## src/rtl/load_align_unit.sv

```systemverilog
// Handshaked load data path: issues one or two aligned memory reads per load and
// returns the right-justified, sign- or zero-extended result with its tag.
module load_align_unit #(
  parameter int XLEN     = 32,
  parameter int ADDR_W   = 32,
  parameter int TAG_W    = 5,
  parameter bit SPLIT_EN = 1'b1
) (
  input  logic              clk,
  input  logic              rst_n,
  input  logic              req_valid,
  output logic              req_ready,
  input  logic [ADDR_W-1:0] req_addr,
  input  logic [2:0]        req_funct3,
  input  logic [TAG_W-1:0]  req_tag,
  output logic              mem_req_valid,
  input  logic              mem_req_ready,
  output logic [ADDR_W-1:0] mem_req_addr,
  input  logic              mem_resp_valid,
  input  logic [XLEN-1:0]   mem_resp_data,
  output logic              rsp_valid,
  input  logic              rsp_ready,
  output logic [XLEN-1:0]   rsp_data,
  output logic [TAG_W-1:0]  rsp_tag,
  output logic              rsp_misaligned,
  output logic              rsp_fault
);

  localparam int BYTES = XLEN / 8;
  localparam int OFF_W = $clog2(BYTES);

  typedef enum logic [2:0] {
    IDLE  = 3'd0,
    REQ0  = 3'd1,
    WAIT0 = 3'd2,
    REQ1  = 3'd3,
    WAIT1 = 3'd4,
    RESP  = 3'd5
  } state_t;

  state_t           state_r, state_s;
  logic [OFF_W-1:0] off_r;
  logic [2:0]       funct3_r;
  logic             cross_r;
  logic [XLEN-1:0]  beat0_r;
  logic [OFF_W-1:0] req_off_s;
  logic [4:0]       req_end_s;
  logic             req_cross_s, req_fault_s;
  logic [XLEN-1:0]  hi_s, lo_s, result_s;

  function automatic logic is_illegal(input logic [2:0] f3);
    logic bad;
    bad = (f3 == 3'b111);
    if (XLEN == 32) bad = bad | (f3 == 3'b011) | (f3 == 3'b110);
    else            bad = bad;
    return bad;
  endfunction

  // Keeps the low (8 << f3[1:0]) bits and fills the rest with sign or zero.
  function automatic logic [XLEN-1:0] format_load(input logic [XLEN-1:0] raw,
                                                  input logic [2:0] f3);
    logic [XLEN-1:0] val;
    int              nbits;
    logic            fill;
    nbits = 32'sd8 << f3[1:0];
    if (nbits > XLEN) nbits = XLEN;
    else              nbits = nbits;
    fill = ~f3[2] & raw[nbits-1];
    for (int i = 0; i < XLEN; i++) begin
      if (i >= nbits) val[i] = fill;
      else            val[i] = raw[i];
    end
    return val;
  endfunction

  // Request classification: offset, word-boundary crossing, fault.
  always_comb begin
    req_off_s   = req_addr[OFF_W-1:0];
    req_end_s   = 5'(req_off_s) + (5'd1 << req_funct3[1:0]);
    req_cross_s = (req_end_s > 5'(BYTES));
    req_fault_s = is_illegal(req_funct3) | (req_cross_s & ~SPLIT_EN);
  end

  // Merge window: second beat sits above the first; single-beat loads see zeros.
  always_comb begin
    if (state_r == WAIT1) begin
      hi_s = mem_resp_data;
      lo_s = beat0_r;
    end else begin
      hi_s = {XLEN{1'b0}};
      lo_s = mem_resp_data;
    end
    result_s = format_load(XLEN'({hi_s, lo_s} >> {off_r, 3'b000}), funct3_r);
  end

  // State register.
  always_ff @(posedge clk or negedge rst_n) begin
    if (!rst_n) state_r <= IDLE;
    else        state_r <= state_s;
  end

  // Next-state logic.
  always_comb begin
    state_s = state_r;
    case (state_r)
      IDLE: begin
        if (req_valid) state_s = req_fault_s ? RESP : REQ0;
        else           state_s = IDLE;
      end
      REQ0: begin
        if (mem_req_ready) state_s = WAIT0;
        else               state_s = REQ0;
      end
      WAIT0: begin
        if (mem_resp_valid) state_s = cross_r ? REQ1 : RESP;
        else                state_s = WAIT0;
      end
      REQ1: begin
        if (mem_req_ready) state_s = WAIT1;
        else               state_s = REQ1;
      end
      WAIT1: begin
        if (mem_resp_valid) state_s = RESP;
        else                state_s = WAIT1;
      end
      RESP: begin
        if (rsp_ready) state_s = IDLE;
        else           state_s = RESP;
      end
      default: state_s = IDLE;
    endcase
  end

  // Captured request, beat buffer and registered response fields.
  always_ff @(posedge clk or negedge rst_n) begin
    if (!rst_n) begin
      off_r          <= {OFF_W{1'b0}};
      funct3_r       <= 3'b000;
      cross_r        <= 1'b0;
      beat0_r        <= {XLEN{1'b0}};
      mem_req_addr   <= {ADDR_W{1'b0}};
      rsp_data       <= {XLEN{1'b0}};
      rsp_tag        <= {TAG_W{1'b0}};
      rsp_misaligned <= 1'b0;
      rsp_fault      <= 1'b0;
    end else begin
      case (state_r)
        IDLE: begin
          if (req_valid) begin
            off_r    <= req_off_s;
            funct3_r <= req_funct3;
            cross_r  <= req_cross_s;
            rsp_tag  <= req_tag;
            if (req_fault_s) begin
              rsp_fault      <= 1'b1;
              rsp_data       <= {XLEN{1'b0}};
              rsp_misaligned <= 1'b0;
            end else begin
              rsp_fault    <= 1'b0;
              mem_req_addr <= {req_addr[ADDR_W-1:OFF_W], {OFF_W{1'b0}}};
            end
          end
        end
        WAIT0: begin
          if (mem_resp_valid) begin
            beat0_r <= mem_resp_data;
            if (cross_r) begin
              mem_req_addr <= mem_req_addr + ADDR_W'(BYTES);
            end else begin
              rsp_data       <= result_s;
              rsp_misaligned <= 1'b0;
            end
          end
        end
        WAIT1: begin
          if (mem_resp_valid) begin
            rsp_data       <= result_s;
            rsp_misaligned <= 1'b1;
          end
        end
        default: begin
        end
      endcase
    end
  end

  assign req_ready     = (state_r == IDLE);
  assign mem_req_valid = (state_r == REQ0) || (state_r == REQ1);
  assign rsp_valid     = (state_r == RESP);

endmodule

```

## config.mk

```make
export PLATFORM = asap7
export DESIGN_NAME = load_align_unit
export DESIGN_NICKNAME = d
export VERILOG_FILES = /design/src/rtl/load_align_unit.sv
export SDC_FILE = /design/constraint.sdc
export NUM_CORES = 1
export LEC_CHECK = 0
export BUFFER_PORTS_ARGS = -buffer_cell BUFx4_ASAP7_75t_R
export CAP_MARGIN = 25
export CORE_MARGIN = 1
export CORE_UTILIZATION = 45
export CORNER = TC
export CTS_CLUSTER_DIAMETER = 25
export DETAILED_ROUTE_END_ITERATION = 12
export PLACE_DENSITY = 0.76
export SETUP_SLACK_MARGIN = 20.0
export SYNTH_ARGS = -nofsm -noshare
export SYNTH_HDL_FRONTEND = slang
export SYNTH_SLANG_ARGS = --single-unit
export TNS_END_PERCENT = 10
```

## constraint.sdc

```tcl
# times in ps, capacitances in fF
create_clock -name clk -period 745 [get_ports clk]
set_input_delay 74.5 -clock clk [delete_from_list [all_inputs] [get_ports clk]]
set_output_delay 74.5 -clock clk [all_outputs]
set_load 0.5 [all_outputs]
```

== Word-level counts from Yosys, hierarchy flattened ==
Cells that the tools add are included.

* Word-level logic and storage cells: 143
* Register bits after elaboration: 112
* Bits of input ports: 78
* Output and inout port bits: 74

* Equality and inequality tests: 15
* Reduce and logical (&&, ||, !) cells: 8
* $lt $le $gt $ge: 35
* Muxes and demuxes: 65
* Shift operators: 3
* $add $sub $neg: 3
* Bitwise gates (word level): 4

{| class="wikitable"
|+ Operators with widths
! cell !! number
|-
| 6-bit by 32-bit greater-or-equal comparator with 1-bit output, first input constant || 16
|-
| 32-bit two-way mux || 12
|-
| 5-bit by 32-bit greater-or-equal comparator with 1-bit output, first input constant || 8
|-
| 4-bit by 32-bit greater-or-equal comparator with 1-bit output, first input constant || 4
|-
| 32-bit one-hot mux with 3 select lines || 1
|-
| 3-bit by 32-bit greater-or-equal comparator with 1-bit output, first input constant || 2
|-
| 32-bit one-hot mux with 2 select lines || 1
|-
| 64-bit by 5-bit >> shifter with 32-bit output || 1
|-
| 1-bit two-way mux || 41
|-
| 32-bit by 3-bit adder with 32-bit output, second input constant || 1
|-
| 1-bit by 32-bit greater-or-equal comparator with 1-bit output, first input constant || 1
|-
| 2-bit by 32-bit greater-or-equal comparator with 1-bit output, first input constant || 1
|-
| 32-bit by 7-bit > comparator with 1-bit output, second input constant || 1
|-
| 32-bit by 7-bit less-than comparator with 1-bit output, second input constant || 1
|-
| 4-bit by 2-bit << shifter with 32-bit output, first input constant || 1
|-
| 32-bit by 2-bit subtractor with 32-bit output, second input constant || 1
|-
| 3-bit two-way mux || 6
|-
| 3-bit one-hot mux with 6 select lines || 1
|-
| 3-bit equality test, second input constant || 4
|-
| 2-bit inequality test, second input constant || 6
|-
| 3-bit by 2-bit equality test with 1-bit output, second input constant || 3
|-
| 6-bit AND reduction || 1
|-
| 2-bit by 5-bit adder with 5-bit output || 1
|-
| 1-bit binary-select mux with 5-bit select || 1
|-
| 15 further kinds || 17
|}

== Logic depth before layout (Yosys ltp) ==
Gate-level depths: netlist of run 1.

* Depth in word-level cells: 12
* Mapped depth: 10
* Gate-level depth less buffers: 7

== Worst setup path after synthesis of run 1 ==
Ideal clock, no wire load.

* Kind: register -> register
* Start point: register mem_req_addr[2]
* End point: register mem_req_addr[24]
* Path buffers: 1
* Setup time: 8.5 ps
* Slack: 374.0 ps
* Data required time: 736.5 ps
* Period minus slack after synthesis: 371.0 ps
* Arrival time: 362.5 ps
* Stages on the path, launching flop included: 9
* Cell sequence: DFFASRHQNx1 > OR3x1 > OR5x1 > BUFx3 > OR3x2 > OR4x1 > OR2x2 > OR3x1 > OA211x2

* Word-level cells in the longest chain between the ends: 4

{| class="wikitable"
|+ RTL lines
! item !! line !! text
|-
| start: declaration || 18 || <nowiki>output logic [ADDR_W-1:0] mem_req_addr,</nowiki>
|-
| start signal: assignment || 141 || <nowiki>mem_req_addr <= {ADDR_W{1'b0}};</nowiki>
|-
| start signal: assignment || 160 || <nowiki>mem_req_addr <= {req_addr[ADDR_W-1:OFF_W], {OFF_W{1'b0}}};</nowiki>
|-
| start signal: assignment || 168 || <nowiki>mem_req_addr <= mem_req_addr + ADDR_W'(BYTES);</nowiki>
|-
| 32-bit by 3-bit adder with 32-bit output || 168 ||
|-
| 32-bit two-way mux || 167 || <nowiki>if (cross_r) begin</nowiki>
|-
| 32-bit two-way mux || 165 || <nowiki>if (mem_resp_valid) begin</nowiki>
|-
| 32-bit one-hot mux with 2 select lines || 147 || <nowiki>case (state_r)</nowiki>
|}

Every way passes these cells. The select of a mux whose other input is x is not followed.
A chain may end at the register's enable or synchronous reset.

== Worst setup path in the final report of run 1 ==
* Start point: register state_r[1]
* End point: register beat0_r[1]

* Word-level cells in the longest chain between the ends: 2

{| class="wikitable"
|+ RTL lines
! item !! line !! text
|-
| start: declaration || 41 || <nowiki>state_t state_r, state_s;</nowiki>
|-
| start signal: assignment || 99 || <nowiki>else state_r <= state_s;</nowiki>
|-
| 3-bit by 2-bit equality test with 1-bit output || 147 ||
|-
| 2-bit AND reduction (no line) || -- ||
|-
| end signal: assignment || 140 || <nowiki>beat0_r <= {XLEN{1'b0}};</nowiki>
|-
| end signal: assignment || 166 || <nowiki>beat0_r <= mem_resp_data;</nowiki>
|-
| end: declaration || 45 || <nowiki>logic [XLEN-1:0] beat0_r;</nowiki>
|}

Every way passes these cells.

==> results of run 1 <==
[cells in the final DEF (no fill, tap or decap), drive strengths merged, types with 10 or more instances in the layout]
| cell type | count |
|---|---|
| AND2 | 40 |
| AND3 | 51 |
| AND4 | 10 |
| AO21 | 145 |
| AO22 | 28 |
| AO221 | 24 |
| AO32 | 13 |
| AOI21 | 10 |
| BUF | 167 |
| DFFASRHQN | 110 |
| INV | 102 |
| NAND2 | 32 |
| NOR2 | 45 |
| OA21 | 35 |
| OA211 | 15 |
| OR2 | 14 |
| OR3 | 24 |
| TIEHI | 110 |
[registers in the layout, summed over array words and instances (netlist names), 2 cells and up]
| signal | cells |
|---|---|
| beat0_r | 32 |
| funct3_r | 3 |
| mem_req_addr | 30 |
| rsp_data | 32 |
| off_r | 2 |
| rsp_tag | 5 |
| state_r | 3 |
[where the power goes]
part | total [mW] | internal [mW] | switching [mW]
registers | 0.355 | 0.286 | 0.0691
clock network | 0.0977 | 0.0360 | 0.0616
logic | 0.582 | 0.313 | 0.269
total | 1.03 | 0.635 | 0.400
[synthesized netlist by cell type, drive strengths merged (3+ instances only)]
cell type	number
INV	98
AOI21	10
AND3	51
OAI21	5
OR3	24
AO21	145
BUF	63
AO32	13
DFFASRHQN	110
NAND2	32
AO221	24
AND2	40
AOI22	7
AND4	10
AOI211	4
OR2	14
OA211	15
OR4	6
OA31	3
OA21	35
OR5	3
AO22	28
AND5	3
NOR2	45
[per-layer routing]
metal,GRT usage,up-vias
M1,-,3086
M2,0.242,4431
M3,0.177,612
M4,0.0318,104
M5,0.0293,0
M6,0,0
M7,0,-
[cells by family after synthesis]
| family | count (synthesis) | synth area share |
|---|---|---|
| flops | 110 | 0.407 |
| buf+inv | 161 | 0.0871 |
| xor+xnor | 1 | 0.00157 |
| other cells | 2 | 0.000854 |
| simple gates | 228 | 0.199 |
| compound gates | 291 | 0.304 |
[metrics by stage]
stage	utilization	power [mW]	hold WS [ps]	instance area [µm²]
floorplan	-	0.795	53.3	107
global placement	0.546	0.935	65.0	122
detailed placement	0.546	0.940	64.6	122
CTS	0.554	1.03	17.1	124
global route	0.554	1.07	13.2	124
finish	0.554	1.03	14.6	124
[area by class of cell]
cell class	instances	area, µm²	area share
multi-input cells	520	51.7	0.418
flip-flops and latches	110	41.7	0.337
repair buffers	156	15.8	0.128
tie cells	112	4.90	0.0396
inverters	98	4.32	0.0349
well taps	110	3.21	0.0259
clock buffers	11	1.30	0.0105
clock inverters	5	0.685	0.00554
[worst min path at each step]
| stage | endpoint | slack [ps] | depth (start not counted) |
|---|---|---|---|
| floorplan | beat0_r[0] | 53 | 0 |
| detailed placement | mem_req_addr[9] | 65 | 1 |
| finish | mem_req_addr[24] | 15 | 1 |
| CTS | mem_req_addr[22] | 17 | 1 |
| global placement | mem_req_addr[9] | 65 | 1 |
| global route | mem_req_addr[22] | 13 | 1 |
==> impl_metrics.py, run 1 <==
metrics = {
    "timing": {
        "hold_violations": 0,
        "fmax_mhz": 1920,
        "rsz0062_at_grt": "false",
        "finalClockSkew_ps": 5.21,
        "worst_slack_ps": 226,
        "fin_crit_sh": 0.697,
        "finalMaxSlewViolations": 0,
        "period_minus_slack_ps": 519,
        "slew_headroom": 0.272,
        "tns_ps": 0,
        "finalSetupViolCount": 0,
        "tightest_slew_ps": 233,
    },
    "clock_tree": {
        "htree_levels": 3,
        "post_cts.repair.setup_buffers": 0,
        "path_clk_slew_ps": 32,
        "numCtsBuffers": 9,
        "clock_latency_ps": 69,
        "cts_resized": 0,
        "cts_tree": "done",
        "clock-sinks": 110,
        "root_buffer": "BUFx4",
        "cts_hold_buf": 0,
        "clockBufferDepth": 2,
    },
    "cells_and_area": {
        "fillerInstances": 1220,
        "num-nets-final": 1085,
        "final_cells": 1122,
        "num_antenna_cells": 0,
        "syn_to_final_growth_pct": 20.7,
        "post_route_cells_drive_above_1_share": 0.282,
    },
    "critical_path": {
        "reg2reg_to": "beat0_r[1]",
        "crit_end": "beat0_r[1]",
        "crit_required_ps": 810,
        "cp.arrival_ps": 585,
        "criticalPathCategory": "flop to flop",
        "regToRegStartpoint": "state_r[1]",
        "cpMaxStageDelayCell": "DFFASRHQNx1",
        "crit_buf_inv": 2,
        "cp.depth": 6,
        "path_cells": "INVx2 -> AND3x1 -> BUFx3 -> AND2x2 -> NOR2x1 -> AO21x1",
        "path_max_fanout": 42,
        "critPathLaunchType": "flop",
        "cpPeakStageDelay_ps": 115,
        "startpoint": "state_r[1]",
        "worst_setup_path_end_kind": "flop",
        "r2r_cells": 6,
        "critPathTopFamily": "simple AND/OR/NAND/NOR gates",
        "ff2ff_setup_slack_ps": 226,
    },
    "grt": {
        "grtUsageTotal": 0.0973,
        "grt_pass1_vias": 7395,
        "grt_max_degree": 69,
        "grt-ovfl-total": 0,
        "grt_pass1_wl_um": 3690,
    },
    "route": {
        "routed_wirelength_um": 2340,
        "wl_per_cell_um": 2.08,
        "first_pass_iters": 4,
        "m3_length_um": 1070,
        "top_layer": "M5",
        "vias": 8233,
        "ant_nets": 0,
        "via_per_inst": 7.34,
        "m2_length_um": 871,
        "m4_length_um": 282,
        "drt-initial-drc-count": 327,
        "drcViolationCount": 0,
    },
    "yosys": {
        "ys_ff_latch": 110,
        "netlist_area_um2": 102,
        "synthFlopType": "DFFASRHQNx1",
        "async_flop_share": 1.00,
        "syn-mean-instance-area_um2": 0.129,
        "yosysTopAreaCellShare": 0.407,
        "ys_seq_area_frac": 0.407,
        "yosysTopAreaCell": "DFFASRHQNx1",
        "ys_warn_count": 1,
        "synth_area_leaders": "DFFASRHQNx1 41%, AO21x1 12%, BUFx2 4.4%, AND3x1 4.4%, INVx1 4.1%",
        "syn_inst": 793,
        "synth_cell_type_count": 33,
    },
    "placement": {
        "place_ws_ps": 247,
        "portBuffers": 149,
        "globalplace.congestion": 0.540,
        "hpwl_um": 1730,
        "placed_cells": 1106,
    },
    "floorplanning": {
        "fp.dieW_um": 17.1,
        "die_h_um": 17.1,
        "core_um2": 223,
        "ios": 152,
        "dieArea_um2": 292,
        "rows": 55,
        "initial_utilization": 0.459,
    },
    "run": {
        "maxCapViolCount": 0,
    },
    "hold_path": {
        "worstHoldPathType": "input pin to asynchronous set/reset pin",
    },
    "power": {
        "power_density_nw_per_um2": 8370,
        "p_leak_nw": 87.1,
        "worst_ir_drop_vdd_mv": 2.27,
    },
    "outcome": {
        "status": "complete, no violations",
    },
}
No activity file was read; power rests on OpenSTA's default activity.
==> run 2, diff against run 1 <==
PLACE_DENSITY = 0.79   (was 0.76)
clock period = 431 ps   (was 745 ps; I/O delays follow)
==> run 2 against run 1 <==
Die area is the same. Setup slack lost 190 ps. Combinational power grew 79%. Hold slack lost 10 ps. Highest routed layer unchanged.
==> impl_metrics.py, run 2 (synthesis gave the netlist of run 1 again) <==
metrics = {
    "clock_tree": {
        "post_cts.repair.setup_buffers": 0,
        "clock-sinks": 110,
        "root_buffer": "BUFx4",
        "cts_tree": "done",
        "clockBufferDepth": 2,
        "numCtsBuffers": 9,
        "htree_levels": 3,
        "path_clk_slew_ps": 30,
        "clock_latency_ps": 67,
    },
    "cells_and_area": {
        "reg_top3": "beat0_r x32, rsp_data x32, mem_req_addr x30",
        "num_antenna_cells": 0,
        "post_route_cells_drive_above_1_share": 0.306,
        "fillerInstances": 1241,
        "layout_common_cells": "158 x BUFx4, 145 x AO21x1, 110 x DFFASRHQNx1, 110 x TIEHIx1, 96 x INVx1",
        "num-nets-final": 1121,
        "final_cells": 1158,
        "syn_to_final_growth_pct": 23.6,
        "final_common_cell": "BUFx4",
    },
    "floorplanning": {
        "die_h_um": 17.1,
        "dieArea_um2": 292,
        "initial_utilization": 0.459,
        "fp.dieW_um": 17.1,
        "ios": 152,
        "core_um2": 223,
        "rows": 55,
    },
    "route": {
        "m2_length_um": 874,
        "wl_per_cell_um": 2.03,
        "m4_length_um": 285,
        "drcViolationCount": 0,
        "ant_nets": 0,
        "routed_wirelength_um": 2350,
        "m3_length_um": 1080,
        "drt-initial-drc-count": 250,
        "vias": 8304,
        "via_per_inst": 7.17,
        "first_pass_iters": 4,
    },
    "placement": {
        "globalplace.congestion": 0.568,
        "hpwl_um": 1780,
        "placed_cells": 1121,
        "portBuffers": 149,
    },
    "outcome": {
        "status": "complete, no violations",
    },
    "timing": {
        "hold_slack_ps": 4.38,
        "finalClockSkew_ps": 4.92,
        "rsz0062_at_grt": "false",
        "tightest_slew_ps": 245,
        "period_minus_slack_ps": 398,
        "fin_crit_sh": 0.922,
        "finalSetupViolCount": 0,
        "slew_headroom": 0.233,
        "finalMaxSlewViolations": 0,
        "hold_violations": 0,
        "fmax_mhz": 2520,
        "tns_ps": 0,
    },
    "critical_path": {
        "critPathTopFamily": "simple AND/OR/NAND/NOR gates",
        "path_max_fanout": 7,
        "crit_required_ps": 481,
        "crit_buf_inv": 0,
        "criticalPathCategory": "flop to flop",
        "cpMaxStageDelayCell": "DFFASRHQNx1",
        "cpPeakStageDelay_ps": 82,
        "crit_top_cell": "OR5x1",
        "path_cells": "OR3x1 -> OR5x1 -> OR3x2 -> OR5x1 -> NOR2x1 -> AO32x1 -> AO22x2",
        "worst_setup_path_end_kind": "flop",
        "cp.arrival_ps": 448,
        "critPathLaunchType": "flop",
    },
    "power": {
        "internal-power_mw": 1.12,
        "power_density_nw_per_um2": 14300,
        "seqPwrFrac": 0.328,
        "p_comb_frac": 0.578,
        "p_leak_nw": 91.5,
        "total_power_mw": 1.81,
        "worst_ir_drop_vdd_mv": 4.82,
        "p_clk_frac": 0.094,
        "sw_frac_of_total": 0.378,
        "p_sw_uw": 682,
    },
    "grt": {
        "grt_max_degree": 78,
        "grt_pass1_wl_um": 3650,
        "grt_pass1_vias": 7514,
        "grt-ovfl-total": 0,
        "grtUsageTotal": 0.0968,
    },
    "hold_path": {
        "worstHoldPathType": "input pin to flop",
    },
    "run": {
        "maxCapViolCount": 0,
    },
}
## run 2: cell types whose count changed in the layout (fill, tap and decap cells not counted)
cell	change
BUFx2	+22
BUFx3	+11
BUFx6f	+4
BUFx8	+3
INVx5	-2
BUFx10	-1
CKINVDCx5p33	-1
## run 2: cell type report
cell class / instances / area, µm² / area share
multi-input combinational: 520 / 51.7 / 0.408
sequential: 110 / 41.7 / 0.329
timing repair buffer: 192 / 18.9 / 0.149
tie: 112 / 4.90 / 0.0387
inverter: 98 / 4.32 / 0.0341
tap: 110 / 3.21 / 0.0253
clock buffer: 14 / 1.69 / 0.0134
clock inverter: 2 / 0.160 / 0.00127
## run 2: path summary, 6_finish.rpt
check	start	slack, ps	cells past startpoint	endpoint
max	mem_req_addr[2]	33	7	mem_req_addr[31]
min	mem_resp_data[7]	4	2	beat0_r[7]
max reg2reg	mem_req_addr[2]	33	7	mem_req_addr[31]
min reg2reg	mem_req_addr[9]	64	1	mem_req_addr[9]
max in group asynchronous	rst_n	303	3	rsp_data[7]
min in group asynchronous	rst_n	7	2	beat0_r[25]
## run 2: power groups by stage
stage               Sequential [mW]  Combinational, mW  Clock [mW]
floorplan                     0.589              0.786           0
global placement              0.599               1.03           0
detailed placement            0.602               1.04           0
CTS                           0.592               1.04       0.172
global route                  0.601               1.10       0.180
finish                        0.593               1.04       0.169
## run 2: metal layers
| layer | track usage | vias to the layer above | share of wire |
|---|---|---|---|
| M7 | 0 | - | 0 |
| M6 | 0 | 0 | 0 |
| M5 | 0.0314 | 0 | 0.046 |
| M4 | 0.0362 | 108 | 0.12 |
| M3 | 0.180 | 572 | 0.46 |
| M2 | 0.231 | 4466 | 0.37 |
| M1 | - | 3158 | - |
## run 2: metrics by stage
stage                     utilization  instance area [µm²]  setup WS (ps)
after floorplan                     -                  107           60.0
after global placement          0.553                  123           45.3
after detailed placement        0.553                  123           37.1
after CTS                       0.563                  126           34.0
after global routing            0.568                  127           22.6
final                           0.568                  127           33.4
## run 2: repair_timing
| action | 4_1_cts | 5_1_grt |
|---|---|---|
| resized for setup | 0 | 0 |
| hold endpoints to repair | 7 | 17 |
| hold buffers | 7 | 14 |
==> run 3, diff against run 2 <==
==> constraint.sdc (replaced) <==
# times in ps, capacitances in fF
create_clock -name clk -period 431 [get_ports clk]
set_input_delay 21.55 -clock clk [delete_from_list [all_inputs] [get_ports clk]]
set_output_delay 21.55 -clock clk [all_outputs]
set_load 0.5 [all_outputs]
==> run 3 against run 2 <==
Core utilization rose by 2.8 points. Wire length rose by 3.8%. Clock skew rose by 0.69 ps. Via count rose by 5.8%. Power rose by 1.1%. Combinational power barely moved. Critical path type unchanged. Largest cell class unchanged.
==> impl_metrics.py, run 3 (synthesis gave the netlist of run 1 again) <==
metrics = {
    "outcome": {
        "status": "complete, no violations",
    },
    "critical_path": {
        "critPathTopFamily": "simple AND/OR/NAND/NOR gates",
        "cp.arrival_ps": 460,
        "crit_buf_inv": 0,
        "path_cells": "OR3x1 -> OR5x1 -> OR3x2 -> OR4x1 -> OR2x2 -> OR3x1 -> OA211x2",
        "crit_required_ps": 494,
        "cpMaxStageDelayCell": "DFFASRHQNx1",
        "path_max_fanout": 7,
        "critPathLaunchType": "flop",
        "worst_setup_path_end_kind": "flop",
        "crit_top_cell": "OR3x1",
        "criticalPathCategory": "flop to flop",
        "cpPeakStageDelay_ps": 81,
    },
    "timing": {
        "hold_slack_ps": 2.41,
        "fin_crit_sh": 0.922,
        "period_minus_slack_ps": 397,
        "finalClockSkew_ps": 5.61,
        "slew_headroom": 0.125,
        "tightest_slew_ps": 280,
        "hold_violations": 0,
        "fmax_mhz": 2520,
        "finalMaxSlewViolations": 0,
        "tns_ps": 0,
        "finalSetupViolCount": 0,
        "rsz0062_at_grt": "false",
    },
    "clock_tree": {
        "numCtsBuffers": 9,
        "clockBufferDepth": 2,
        "clock_latency_ps": 68,
        "htree_levels": 3,
        "clock-sinks": 110,
        "path_clk_slew_ps": 32,
        "cts_resized": 0,
        "root_buffer": "BUFx4",
        "cts_tree": "done",
    },
    "placement": {
        "portBuffers": 149,
        "hpwl_um": 1770,
        "globalplace.congestion": 0.555,
    },
    "route": {
        "vias": 8783,
        "wl_per_cell_um": 1.96,
        "first_pass_iters": 4,
        "routed_wirelength_um": 2440,
        "drt-initial-drc-count": 242,
        "drcViolationCount": 0,
        "via_per_inst": 7.06,
        "ant_nets": 0,
    },
    "power": {
        "total_power_mw": 1.82,
        "worst_ir_drop_vdd_mv": 4.09,
        "power_density_nw_per_um2": 13800,
        "p_leak_nw": 97.5,
    },
    "grt": {
        "grt_pass1_wl_um": 3850,
        "grt_pass1_vias": 8013,
        "grt-ovfl-total": 0,
        "grt_max_degree": 100,
        "grtUsageTotal": 0.102,
    },
    "floorplanning": {
        "die_h_um": 17.1,
        "core_um2": 223,
        "fp.dieW_um": 17.1,
        "rows": 55,
        "ios": 152,
        "dieArea_um2": 292,
        "initial_utilization": 0.459,
    },
    "hold_path": {
        "worstHoldPathType": "input pin to asynchronous set/reset pin",
    },
    "cells_and_area": {
        "post_route_cells_drive_above_1_share": 0.359,
        "num-nets-final": 1207,
        "syn_to_final_growth_pct": 29.6,
        "final_common_cell": "BUFx4",
        "num_antenna_cells": 0,
        "seqCellArea_um2": 41.7,
        "layout_common_cells": "158 x BUFx4, 145 x AO21x1, 110 x DFFASRHQNx1, 110 x TIEHIx1, 107 x BUFx2",
        "multi_input_area_um2": 51.7,
        "reg_top3": "beat0_r x32, rsp_data x32, mem_req_addr x30",
        "fillerInstances": 1158,
    },
    "run": {
        "maxCapViolCount": 0,
    },
}
==> run 3: cell count changes in the layout (fill, tap and decap cells not counted), sizes merged <==
cell,delta
BUF,+84
INV,+2
==> run 3: per-stage QoR <==
stage	util	std cells	worst slack [ps]	cell area, µm²
6_report	0.595	1244	33.8	133
5_1_grt	0.595	1244	21.2	133
4_1_cts	0.595	1242	37.1	133
3_5_place_dp	0.552	1121	42.6	123
3_3_place_gp	0.552	1121	45.4	123
2_1_floorplan	-	903	60.0	107
==> run 3: what timing repair did <==
action	in CTS	in global routing
hold buffers	105	2
setup buffers	0	0
setup endpoints to repair	0	0
endpoints found under the hold margin	73	4
==> run 3: layout make-up <==
cell class / instances / share of cell area
clock inverter: 4 / 0.00253
tap: 110 / 0.0242
multi-input combinational: 520 / 0.389
inverter: 98 / 0.0325
timing repair buffer: 278 / 0.189
tie: 112 / 0.0369
clock buffer: 12 / 0.0111
sequential: 110 / 0.314
==> run 3: worst reg2reg max path: stages, from the launching register on <==
cell	delay, ps
DFFASRHQNx1	81
OR3x1	47
OR5x1	70
OR3x2	56
OR4x1	47
OR2x2	28
OR3x1	29
OA211x2	35
==> run 3: layer usage <==
| metal | track usage | vias to the layer above | wire length (µm) |
|---|---|---|---|
| M2 | 0.239 | 4694 | 853 |
| M6 | 0 | 0 | 0 |
| M1 | - | 3330 | - |
| M3 | 0.201 | 658 | 1180 |
| M4 | 0.0304 | 101 | 313 |
| M7 | 0 | - | 0 |
| M5 | 0.0293 | 0 | 95 |
==> run 3: worst paths after layout <==
check,from,slack (ps),cells after the start,end
setup / recovery,mem_req_addr[2],34,7,mem_req_addr[24]
hold reg to reg,mem_req_addr[9],64,1,mem_req_addr[9]
setup reg to reg,mem_req_addr[2],34,7,mem_req_addr[24]
min in group clk,req_addr[10],8,5,mem_req_addr[10]
max in group asynchronous,rst_n,297,3,beat0_r[18]
hold / removal,rst_n,2,2,beat0_r[25]
==> run 3: power by group <==
part / switching, mW / leakage [nW] / internal, mW
logic: 0.494 / 76.9 / 0.570
registers: 0.0998 / 18.3 / 0.494
clock network: 0.0997 / 2.24 / 0.0676
